**config.mk**
```make
export PLATFORM = ihp-sg13g2
export DESIGN_NAME = alu_sequencer
export DESIGN_NICKNAME = d
export VERILOG_FILES = /design/src/rtl/alu_pkg.sv /design/src/rtl/alu.sv /design/src/rtl/alu_sequencer.sv
export SDC_FILE = /design/constraint.sdc
export NUM_CORES = 1
export LEC_CHECK = 0
export BUFFER_PORTS_ARGS = -buffer_cell sg13g2_buf_2
export CORE_AREA = 20 20 131 134
export CTS_CLUSTER_DIAMETER = 150
export CTS_CLUSTER_SIZE = 6
export DETAILED_ROUTE_END_ITERATION = 8
export DIE_AREA = 0 0 151 154
export PLACE_DENSITY = 0.89
export RECOVER_POWER = 50
export SLEW_MARGIN = 20
export SYNTH_ARGS = -nofsm -noshare
export SYNTH_HDL_FRONTEND = slang
export SYNTH_SLANG_ARGS = --single-unit
```
**constraint.sdc**
```tcl
create_clock -name clk -period 3.2 [get_ports clk]
set_clock_uncertainty 0.1 [all_clocks]
set_input_delay 0.32 -clock clk [delete_from_list [all_inputs] [get_ports clk]]
set_output_delay 0.32 -clock clk [all_outputs]
set_load 0.02 [all_outputs]
```
**src/rtl/alu_pkg.sv**
```systemverilog
// Shared types for the ALU sequencer: opcode encoding, flag bit positions and FSM states.
package alu_pkg;

    typedef enum logic [3:0] {
        OP_NOP         = 4'd0,
        OP_ADD         = 4'd1,
        OP_ADC         = 4'd2,
        OP_SUB         = 4'd3,
        OP_SBB         = 4'd4,
        OP_AND         = 4'd5,
        OP_OR          = 4'd6,
        OP_XOR         = 4'd7,
        OP_NOT         = 4'd8,
        OP_SHL         = 4'd9,
        OP_SHR         = 4'd10,
        OP_MOV         = 4'd11,
        OP_CMP         = 4'd12,
        OP_TEST        = 4'd13,
        OP_INC         = 4'd14,
        OP_CLEAR_FLAGS = 4'd15
    } alu_op_t;

    localparam int FLAG_Z = 3;
    localparam int FLAG_S = 2;
    localparam int FLAG_C = 1;
    localparam int FLAG_O = 0;

    typedef enum logic [1:0] {
        ST_IDLE = 2'd0,
        ST_EXEC = 2'd1,
        ST_RESP = 2'd2
    } seq_state_t;

endpackage

```
**src/rtl/alu.sv**
```systemverilog
// Combinational ALU: flags[7:4] are the freshly computed {Z,S,C,O}, flags[3:0] echo flags_in.
module alu
    import alu_pkg::*;
#(
    parameter int WORD_SIZE = 8
) (
    input  alu_op_t              op,
    input  logic [WORD_SIZE-1:0] input_A,
    input  logic [WORD_SIZE-1:0] input_B,
    input  logic [3:0]           flags_in,
    output logic [WORD_SIZE-1:0] output_C,
    output logic [7:0]           flags
);

    localparam int M = WORD_SIZE - 1;

    logic [WORD_SIZE:0]   ext;
    logic [WORD_SIZE-1:0] res;
    logic                 cin;
    logic                 c;
    logic                 o;
    logic                 upd;

    always_comb begin
        ext      = '0;
        res      = '0;
        c        = 1'b0;
        o        = 1'b0;
        upd      = 1'b1;
        cin      = flags_in[FLAG_C];
        output_C = '0;
        case (op)
            OP_ADD, OP_ADC: begin
                ext = {1'b0, input_A} + {1'b0, input_B}
                    + {{WORD_SIZE{1'b0}}, (op == OP_ADC) ? cin : 1'b0};
                res = ext[M:0];
                c   = ext[WORD_SIZE];
                o   = (input_A[M] == input_B[M]) && (res[M] != input_A[M]);
            end
            OP_SUB, OP_SBB, OP_CMP: begin
                // C is the borrow out of the unsigned subtraction
                ext = {1'b0, input_A} - {1'b0, input_B}
                    - {{WORD_SIZE{1'b0}}, (op == OP_SBB) ? cin : 1'b0};
                res = ext[M:0];
                c   = ext[WORD_SIZE];
                o   = (input_A[M] != input_B[M]) && (res[M] != input_A[M]);
            end
            OP_AND, OP_TEST: res = input_A & input_B;
            OP_OR:           res = input_A | input_B;
            OP_XOR:          res = input_A ^ input_B;
            OP_NOT:          res = ~input_A;
            OP_SHL: begin
                res = {input_A[M-1:0], 1'b0};
                c   = input_A[M];
            end
            OP_SHR: begin
                res = {1'b0, input_A[M:1]};
                c   = input_A[0];
            end
            OP_MOV:          res = input_B;
            OP_INC: begin
                ext = {1'b0, input_A} + {{WORD_SIZE{1'b0}}, 1'b1};
                res = ext[M:0];
                c   = ext[WORD_SIZE];
                o   = ~input_A[M] & res[M];
            end
            default:         upd = 1'b0;
        endcase
        output_C = ((op == OP_CMP) || (op == OP_TEST)) ? input_A : res;
        flags[3:0]          = flags_in;
        flags[4 + FLAG_Z]   = upd & (res == '0);
        flags[4 + FLAG_S]   = upd & res[M];
        flags[4 + FLAG_C]   = upd & c;
        flags[4 + FLAG_O]   = upd & o;
    end

endmodule

```
**src/rtl/alu_sequencer.sv**
```systemverilog
// Three-state request/response wrapper around alu with architectural flags and a saturating op counter.
// Optional operand-A chaining from the last response is built only with ALU_SEQ_CHAIN_EN defined.
module alu_sequencer
    import alu_pkg::*;
#(
    parameter int WORD_SIZE = 8,
    parameter int CNT_W     = 16
) (
    input  logic                 clk,
    input  logic                 rst_n,
    input  logic                 req_valid,
    output logic                 req_ready,
    input  logic [3:0]           req_op,
    input  logic [WORD_SIZE-1:0] req_a,
    input  logic [WORD_SIZE-1:0] req_b,
    input  logic                 req_chain,
    output logic                 rsp_valid,
    input  logic                 rsp_ready,
    output logic [WORD_SIZE-1:0] rsp_result,
    output logic [3:0]           rsp_op,
    output logic [3:0]           flags,
    output logic                 busy,
    output logic [CNT_W-1:0]     op_count
);

    seq_state_t           state_q, state_d;
    alu_op_t              op_q;
    logic [WORD_SIZE-1:0] a_q, b_q, result_q, a_src, alu_c;
    logic [7:0]           alu_flags;
    logic [3:0]           stage_q, flags_q;
    logic [CNT_W-1:0]     cnt_q;
    logic                 accept, handshake;

    assign req_ready  = (state_q == ST_IDLE);
    assign rsp_valid  = (state_q == ST_RESP);
    assign busy       = (state_q != ST_IDLE);
    assign accept     = req_valid && req_ready;
    assign handshake  = rsp_valid && rsp_ready;
    assign rsp_result = result_q;
    assign rsp_op     = op_q;
    assign flags      = flags_q;
    assign op_count   = cnt_q;

`ifdef ALU_SEQ_CHAIN_EN
    logic [WORD_SIZE-1:0] last_q;

    always_ff @(posedge clk or negedge rst_n) begin
        if (!rst_n)         last_q <= '0;
        else if (handshake) last_q <= result_q;
    end

    assign a_src = req_chain ? last_q : req_a;
`else
    logic unused_chain;
    assign unused_chain = req_chain;
    assign a_src        = req_a;
`endif

    alu #(.WORD_SIZE(WORD_SIZE)) u_alu (
        .op       (op_q),
        .input_A  (a_q),
        .input_B  (b_q),
        .flags_in (flags_q),
        .output_C (alu_c),
        .flags    (alu_flags)
    );

    always_comb begin
        state_d = state_q;
        case (state_q)
            ST_IDLE: if (accept)    state_d = ST_EXEC;
            ST_EXEC:                state_d = ST_RESP;
            ST_RESP: if (handshake) state_d = ST_IDLE;
            default:                state_d = ST_IDLE;
        endcase
    end

    always_ff @(posedge clk or negedge rst_n) begin
        if (!rst_n) state_q <= ST_IDLE;
        else        state_q <= state_d;
    end

    always_ff @(posedge clk or negedge rst_n) begin
        if (!rst_n) begin
            op_q     <= OP_NOP;
            a_q      <= '0;
            b_q      <= '0;
            result_q <= '0;
            stage_q  <= '0;
            flags_q  <= '0;
            cnt_q    <= '0;
        end else begin
            if (accept) begin
                op_q <= alu_op_t'(req_op);
                a_q  <= a_src;
                b_q  <= req_b;
            end
            if (state_q == ST_EXEC) begin
                result_q <= alu_c;
                // NOP stages the echoed current flags so the handshake leaves them unchanged
                stage_q  <= (op_q == OP_NOP) ? alu_flags[3:0] : alu_flags[7:4];
            end
            if (handshake) begin
                flags_q <= stage_q;
                if (cnt_q != '1) cnt_q <= cnt_q + 1'b1;
            end
        end
    end

endmodule
```
==> results.yml, run 1 <==
worst_setup_path:
  reg2regPathDepth: 9
  cp-end-kind: "flip-flop"
  worstSetupStartpointType: "flip-flop"
  reg2reg_from: "rsp_op[2]$_DFFE_PN0P_"
  path_class: "flip-flop to flip-flop"
  rrSetupSlack_ns: 0.79
  crit_arrival_ns: 2.42
  reg2reg_to: "stage_q[3]$_DFFE_PN0P_"
  path_max_fanout: 8
  required_ns: 3.21
synth:
  ys_warn_count: 1
  ys_ff_latch: 54
  ys_types: 32
  syn_area_per_cell_sq_um: 13.80
  ys_seq_area_share_pct: 34.16
  syn_inst: 561
  synth_nets: 586
  syn_area_sq_mm: 0.007744
  synth_flop_cell: "dfrbpq_1"
hold_path:
  min_path_type: "input port to flip-flop"
  hp-start: "req_b[1]"
  min_path_cells: 2
  min_to: "b_q[1]$_DFFE_PN0P_"
routing:
  wl_metal3_microns: 7018
  routed_wl_microns: 16540
  vias: 4434
  drc: 0
  wl_metal4_microns: 1480
  first_pass_iters: 4
  wl_metal2_microns: 7965
  viasPerCell: 7.027
  drt-wirelength-per-cell_microns: 26.21
  ant_nets: 0
  dr.first_iter.drc_count: 451
clocking:
  htreeDepth: 3
  clk_latency_ns: 0.24
  cts_made_buffers: 9
  cts.repair.resized: 0
  path_clk_slew_ns: 0.05
  cts_setup_buffers: 0
  clock_path_buffers: 2
  cts_tree: "done"
  cts_root_buffer: "buf_4"
  hold_buffers: 0
  cts.sinks: 54
sta:
  maxSlewHeadroom_pct: 82.83
  rsz0062_at_grt: "false"
  max_freq_ghz: 0.4153
  drv_fanout: 0
  setup-tns-final_ns: 0
  drv_slew: 0
  min_period_ns: 2.408
  hold_violations: 0
  finalCritPeriodShare_pct: 75.24
  worst_pin_slew_ns: 0.4306
  setup_viol_count_final: 0
global_route:
  grt-ovfl-total: 0
  grtUsageTotal_pct: 9.715
  grt_max_degree: 9
  grt_pass1_wl_microns: 26240
  grt_pass1_vias: 4130
  antenna_found_initial: 0
run:
  max_cap_violations: 0
placement:
  routabilityCongestion: 0.4993
  dp_hpwl_microns: 13200
  place_area_sq_mm: 0.008228
  port_buffers: 58
die:
  initial_core_util_pct: 63.99
  dieArea_sq_mm: 0.02325
  die_y_microns: 154
  num_tap_cells: 0
  die_x_microns: 151
  core_region_area_sq_mm: 0.01210
  ios: 60
  row_count: 29
final_layout:
  layout_commonest_cell: "buf_1"
  layout_common_cells: "83 x buf_1, 61 x nand2_1, 54 x dfrbpq_1, 50 x o21ai_1"
  antennaDiodeCount: 0
  nets: 656
  n_fill_cell: 635
  area_delta_synth_final_pct: 7.381
  drive_gt1_share_pct: 6.181
  fin_area_sq_mm: 0.008315
pwr:
  powerDensity_mw_per_mm2: 496.1
  leakage_nw: 270.6
  peakVddDrop_mv: 10.16
status:
  outcome: "complete, no violations"
## state kept, by name (all words and copies together), names as in the netlist
name        cells
rsp_result      8
op_count       16
a_q             8
state_q         2
flags           4
stage_q         4
rsp_op          4
b_q             8
## critical path, stage by stage, from the launching register on
cell and delay, ns:
dfrbpq_1 0.25, nor2b_1 0.24, nand4_1 0.37, a221oi_1 0.28, nor4_1 0.11, nor3_2 0.24
mux2_1 0.17, nand4_1 0.20, or4_1 0.25, o21ai_1 0.08
## cell type report
class	count	area (sq um)	area share [%]
clock inverter	2	10.89	0.1309
inverter	22	119.8	1.440
clock buffer	9	130.6	1.571
multi-input combinational	433	4552	54.75
timing repair buffer	111	856.4	10.30
sequential	54	2645	31.81
## metal layers
| metal | track usage [%] | vias up | part of all wire [%] |
|---|---|---|---|
| Metal3 | 14.64 | 295 | 42 |
| Metal2 | 24.50 | 1985 | 48 |
| Metal5 | 0 | - | 0.45 |
| Metal1 | - | 2143 | - |
| Metal4 | 0.7589 | 11 | 8.9 |
## synthesized netlist by cell type (15+ instances only)
| cell | instances | area, sq um |
|---|---|---|
| a21oi_1 | 37 | 335.7 |
| a22oi_1 | 21 | 227.8 |
| and2_1 | 15 | 136.1 |
| buf_1 | 42 | 304.8 |
| dfrbpq_1 | 54 | 2645 |
| inv_1 | 22 | 119.8 |
| mux2_1 | 36 | 653.2 |
| nand2_1 | 61 | 442.7 |
| nand3_1 | 32 | 290.3 |
| nor2_1 | 37 | 268.5 |
| nor2b_1 | 16 | 145.2 |
| nor3_1 | 18 | 163.3 |
| o21ai_1 | 50 | 453.6 |
| xnor2_1 | 27 | 391.9 |
## worst max path at each step
stage | slack (ns) | end | depth (start not counted) | from
CTS | 0.81 | stage_q[3]$_DFFE_PN0P_ | 9 | rsp_op[2]$_DFFE_PN0P_
global route | 0.61 | stage_q[3]$_DFFE_PN0P_ | 9 | rsp_op[2]$_DFFE_PN0P_
global placement | 0.97 | stage_q[3]$_DFFE_PN0P_ | 9 | rsp_op[2]$_DFFE_PN0P_
floorplan | 1.32 | stage_q[3]$_DFFE_PN0P_ | 11 | rsp_op[0]$_DFFE_PN0P_
detailed placement | 0.85 | stage_q[3]$_DFFE_PN0P_ | 9 | rsp_op[2]$_DFFE_PN0P_
finish | 0.79 | stage_q[3]$_DFFE_PN0P_ | 9 | rsp_op[2]$_DFFE_PN0P_
## cells by family after synthesis
logic type,count (synthesis),share of synthesized area (%)
and+or+nand+nor,232,26.39
AOI/OAI and AO/OA,129,16.91
buffers and inverters,74,7.053
DFF,54,34.16
muxes,37,8.928
xor gates and xnor gates,35,6.561
## stage by stage
| stage | hold WS, ns | cells | utilization (%) | setup WS [ns] | power [mW] |
|---|---|---|---|---|---|
| floorplan | 0.1623 | 561 | - | 1.320 | 3.264 |
| global placement | 0.1707 | 620 | 67.99 | 0.9672 | 3.743 |
| detailed placement | 0.1748 | 620 | 67.99 | 0.8529 | 3.839 |
| CTS | 0.1576 | 631 | 69.16 | 0.8133 | 4.105 |
| global route | 0.1388 | 631 | 68.71 | 0.6079 | 4.383 |
| finish | 0.1694 | 631 | 68.71 | 0.7922 | 4.125 |
## power by group
part | internal, mW | total (mW) | switching, mW
clock network | 0.106 | 0.253 | 0.147
registers | 1.26 | 1.44 | 0.173
logic | 0.968 | 2.43 | 1.47
total | 2.34 | 4.13 | 1.79
Power figures use the tool's default switching activity.
==> run 2: changes to the inputs <==
- CORE_AREA: 20 20 131 134 -> 20 20 135 138
- DIE_AREA: 0 0 151 154 -> 0 0 155 158
- PLACE_DENSITY: 0.89 -> 0.84
- clock period: 3.2 -> 2.55 ns (I/O delays scaled with it)
==> results.yml, run 2 (synthesis results as in run 1) <==
clocking:
  htreeDepth: 3
  cts.repair.resized: 0
  clock_path_buffers: 2
  cts_made_buffers: 9
  path_clk_slew_ns: 0.06
  hold_buffers: 0
  cts_root_buffer: "buf_4"
  clk_latency_ns: 0.24
  cts.sinks: 54
  cts_setup_buffers: 0
  cts_tree: "done"
global_route:
  grt_max_degree: 9
  grt_pass1_vias: 4082
  grt-ovfl-total: 0
  grtUsageTotal_pct: 9.451
  antenna_found_initial: 0
  grt_pass1_wl_microns: 26610
pwr:
  peakVddDrop_mv: 6.593
  p_int_mw: 2.950
  powerDensity_mw_per_mm2: 620.4
  p_sw_mw: 2.232
  seqPwrFrac_pct: 35.1
  p_clk_share_pct: 6.1
  comb_power_share_pct: 58.8
  leakage_nw: 327.4
  finalPower_mw: 5.182
  p_sw_share_pct: 43.07
sta:
  fin_ws_ns: 0.1867
  setup-tns-final_ns: 0
  min_period_ns: 2.363
  maxSlewHeadroom_pct: 82.92
  hold_violations: 0
  max_freq_ghz: 0.4231
  setup_viol_count_final: 0
  drv_slew: 0
  worst_pin_slew_ns: 0.4283
  rsz0062_at_grt: "false"
  holdWs_ns: 0.1045
  drv_fanout: 0
  finalCritPeriodShare_pct: 92.68
final_layout:
  layout_commonest_cell: "buf_1"
  fin_cells: 634
  largest_reg_flops: 16
  fin_area_sq_mm: 0.008354
  nets: 659
  postLayoutCoreUtil_pct: 64.21
  antennaDiodeCount: 0
  layout_common_cells: "77 x buf_1, 61 x nand2_1, 54 x dfrbpq_1, 50 x o21ai_1"
  drive_gt1_share_pct: 7.571
  multiInputGateArea_sq_mm: 0.004552
  seqCellArea_sq_mm: 0.002645
  area_delta_synth_final_pct: 7.873
  n_fill_cell: 698
routing:
  vias: 4361
  dr.first_iter.drc_count: 429
  drc: 0
  first_pass_iters: 4
  drt-wirelength-per-cell_microns: 26.50
  routed_wl_microns: 16800
  ant_nets: 0
  viasPerCell: 6.879
worst_setup_path:
  crit_arrival_ns: 2.37
  worstSetupStartpointType: "flip-flop"
  reg2reg_from: "rsp_op[1]$_DFFE_PN0P_"
  crit_start: "rsp_op[1]$_DFFE_PN0P_"
  cp-end-kind: "flip-flop"
  path_class: "flip-flop to flip-flop"
  path_max_fanout: 7
  required_ns: 2.56
die:
  num_tap_cells: 0
  die_y_microns: 158
  row_count: 30
  die_x_microns: 155
  initial_core_util_pct: 59.53
  dieArea_sq_mm: 0.02449
  ios: 60
  core_region_area_sq_mm: 0.01301
placement:
  place_ws_ns: 0.2445
  placed_cells: 623
  place_area_sq_mm: 0.008252
  dp_hpwl_microns: 13500
  port_buffers: 58
  routabilityCongestion: 0.5044
status:
  outcome: "complete, no violations"
hold_path:
  min_path_type: "input port to flip-flop"
  hp-start: "req_a[0]"
run:
  max_cap_violations: 0
## run 2: final timing paths
| path | cells after the start | slack, ns | end |
|---|---|---|---|
| min | 2 | 0.10 | a_q[0]$_DFFE_PN0P_ |
| max reg2reg | 9 | 0.19 | stage_q[3]$_DFFE_PN0P_ |
| max in group asynchronous | 4 | 1.48 | a_q[2]$_DFFE_PN0P_ |
| max | 9 | 0.19 | stage_q[3]$_DFFE_PN0P_ |
| min in group asynchronous | 1 | 0.24 | b_q[6]$_DFFE_PN0P_ |
| min reg2reg | 2 | 0.19 | rsp_result[4]$_DFFE_PN0P_ |
## run 2: layout make-up
class	instances	area share (%)
flip-flops and latches	54	31.67
multi-input cells	433	54.50
clock inverters	2	0.1303
repair buffers	114	10.71
clock buffers	9	1.564
inverters	22	1.434
## run 2: routing by layer
metal | share of wire (%) | global-route usage [%] | vias up | wire (microns)
Metal3 | 43 | 14.08 | 270 | 7276
Metal5 | 0.44 | 0 | - | 74
Metal2 | 48 | 24.81 | 1944 | 8019
Metal4 | 8.5 | 0.4264 | 6 | 1428
Metal1 | - | - | 2141 | -
## run 2: worst max-delay path, stage by stage, from the launching register on
cell	delay (ns)
dfrbpq_1	0.26
nor2_2	0.18
nand4_1	0.34
a221oi_1	0.27
nor4_1	0.10
nor3_2	0.25
mux2_1	0.17
nand4_1	0.23
or4_1	0.25
o21ai_1	0.08
## run 2: power by group through the flow
stage / sequential (mW) / clock, mW / combinational (mW)
finish: 1.82 / 0.315 / 3.05
detailed placement: 1.84 / 0 / 3.00
global placement: 1.83 / 0 / 2.91
global route: 1.86 / 0.356 / 3.32
CTS: 1.83 / 0.329 / 3.01
floorplan: 1.78 / 0 / 2.32
==> run 3: changes to the inputs <==
- CORE_AREA: 20 20 135 138 -> 20 20 131 134
- DIE_AREA: 0 0 155 158 -> 0 0 151 154
- PLACE_DENSITY: 0.84 -> 0.89
- clock period: 2.55 -> 2.9 ns (I/O delays scaled with it)
==> results.yml, run 3 (synthesis results as in run 1) <==
status:
  outcome: "complete, no violations"
clocking:
  cts_setup_buffers: 0
  cts_made_buffers: 9
  clk_latency_ns: 0.24
  path_clk_slew_ns: 0.06
  cts.sinks: 54
  clock_path_buffers: 2
  cts_tree: "done"
  cts_root_buffer: "buf_4"
  cts.repair.resized: 0
  hold_buffers: 0
  htreeDepth: 3
sta:
  setup-tns-final_ns: 0
  min_period_ns: 2.331
  maxSlewHeadroom_pct: 81.24
  finalCritPeriodShare_pct: 80.38
  max_freq_ghz: 0.4290
  rsz0062_at_grt: "false"
  setup_viol_count_final: 0
  drv_fanout: 0
  worst_pin_slew_ns: 0.4704
  drv_slew: 0
  hold_violations: 0
routing:
  routed_wl_microns: 16380
  drc: 0
  viasPerCell: 7.008
  wl_metal4_microns: 1366
  wl_metal2_microns: 7912
  first_pass_iters: 4
  vias: 4415
  wl_metal3_microns: 7003
  ant_nets: 0
  dr.first_iter.drc_count: 420
  drt-wirelength-per-cell_microns: 25.99
die:
  dieArea_sq_mm: 0.02325
  core_region_area_sq_mm: 0.01210
  die_x_microns: 151
  ios: 60
  die_y_microns: 154
  initial_core_util_pct: 63.99
  row_count: 29
  num_tap_cells: 0
worst_setup_path:
  reg2regPathDepth: 10
  crit_start: "b_q[0]$_DFFE_PN0P_"
  reg2reg_from: "b_q[0]$_DFFE_PN0P_"
  required_ns: 2.91
  reg2reg_to: "stage_q[3]$_DFFE_PN0P_"
  cp-end-kind: "flip-flop"
  crit_end: "stage_q[3]$_DFFE_PN0P_"
  worstSetupStartpointType: "flip-flop"
  crit_arrival_ns: 2.34
  path_class: "flip-flop to flip-flop"
  rrSetupSlack_ns: 0.57
  path_max_fanout: 7
final_layout:
  layout_common_cells: "75 x buf_1, 61 x nand2_1, 54 x dfrbpq_1, 50 x o21ai_1"
  largest_reg_flops: 16
  nets: 655
  postLayoutCoreUtil_pct: 68.76
  area_delta_synth_final_pct: 7.451
  layout_commonest_cell: "buf_1"
  antennaDiodeCount: 0
  fin_area_sq_mm: 0.008321
  drive_gt1_share_pct: 7.302
global_route:
  grtUsageTotal_pct: 9.472
  grt-ovfl-total: 0
  grt_pass1_vias: 4110
  grt_pass1_wl_microns: 25830
  grt_max_degree: 9
  antenna_found_initial: 0
pwr:
  leakage_nw: 274.5
  finalPower_mw: 4.551
  powerDensity_mw_per_mm2: 546.9
  peakVddDrop_mv: 5.000
placement:
  dp_hpwl_microns: 13170
  place_area_sq_mm: 0.008223
  port_buffers: 58
  routabilityCongestion: 0.5054
hold_path:
  min_path_type: "input port to flip-flop"
run:
  max_cap_violations: 0
-- run 3: cell types whose count changed in the layout (fill, tap and decap cells not counted) --
cell | previous run | this run
buf_2 | 37 | 35
buf_1 | 77 | 75
-- run 3: power by group --
| part | internal (mW) | total, mW | switching, mW |
|---|---|---|---|
| clock network | 0.117 | 0.279 | 0.162 |
| logic | 1.07 | 2.68 | 1.60 |
| registers | 1.40 | 1.59 | 0.197 |
-- run 3: per-layer routing --
metal / GRT usage (%) / part of all wire (%)
Metal5: 0 / 0.57
Metal4: 0.2140 / 8.3
Metal3: 14.44 / 43
Metal2: 24.21 / 48
-- run 3: worst min-delay path by stage --
stage / end / start / cells after the start
2_1_floorplan: stage_q[2]$_DFFE_PN0P_ / stage_q[2]$_DFFE_PN0P_ / 2
5_1_grt: rsp_op[2]$_DFFE_PN0P_ / req_op[2] / 2
3_3_place_gp: rsp_result[4]$_DFFE_PN0P_ / rsp_result[4]$_DFFE_PN0P_ / 2
6_report: rsp_op[1]$_DFFE_PN0P_ / req_op[1] / 2
3_5_place_dp: op_count[9]$_DFFE_PN0P_ / op_count[9]$_DFFE_PN0P_ / 1
4_1_cts: rsp_op[1]$_DFFE_PN0P_ / req_op[1] / 2
-- run 3: area by class of cell --
class,count,area (sq um)
repair buffers,110,861.8
clock buffers,9,130.6
multi-input cells,433,4552
flip-flops and latches,54,2645
fillers,617,3781
inverters,22,119.8
clock inverters,2,10.89
-- run 3: through the flow --
| step | setup WS [ns] | hold WS (ns) | instances |
|---|---|---|---|
| 6_report | 0.5690 | 0.1382 | 630 |
| 5_1_grt | 0.4185 | 0.1183 | 630 |
| 2_1_floorplan | 1.020 | 0.1623 | 561 |
| 3_5_place_dp | 0.6429 | 0.1848 | 619 |
| 3_3_place_gp | 0.7272 | 0.1702 | 619 |
| 4_1_cts | 0.6346 | 0.1275 | 630 |
-- run 3: worst max-delay path: stages, from the launching register on --
cell      delay [ns]
dfrbpq_1        0.20
buf_1           0.14
nand2b_1        0.11
nand4_1         0.31
a221oi_1        0.29
nor4_1          0.11
nor3_2          0.25
mux2_1          0.17
nand4_1         0.19
or4_1           0.24
o21ai_1         0.09
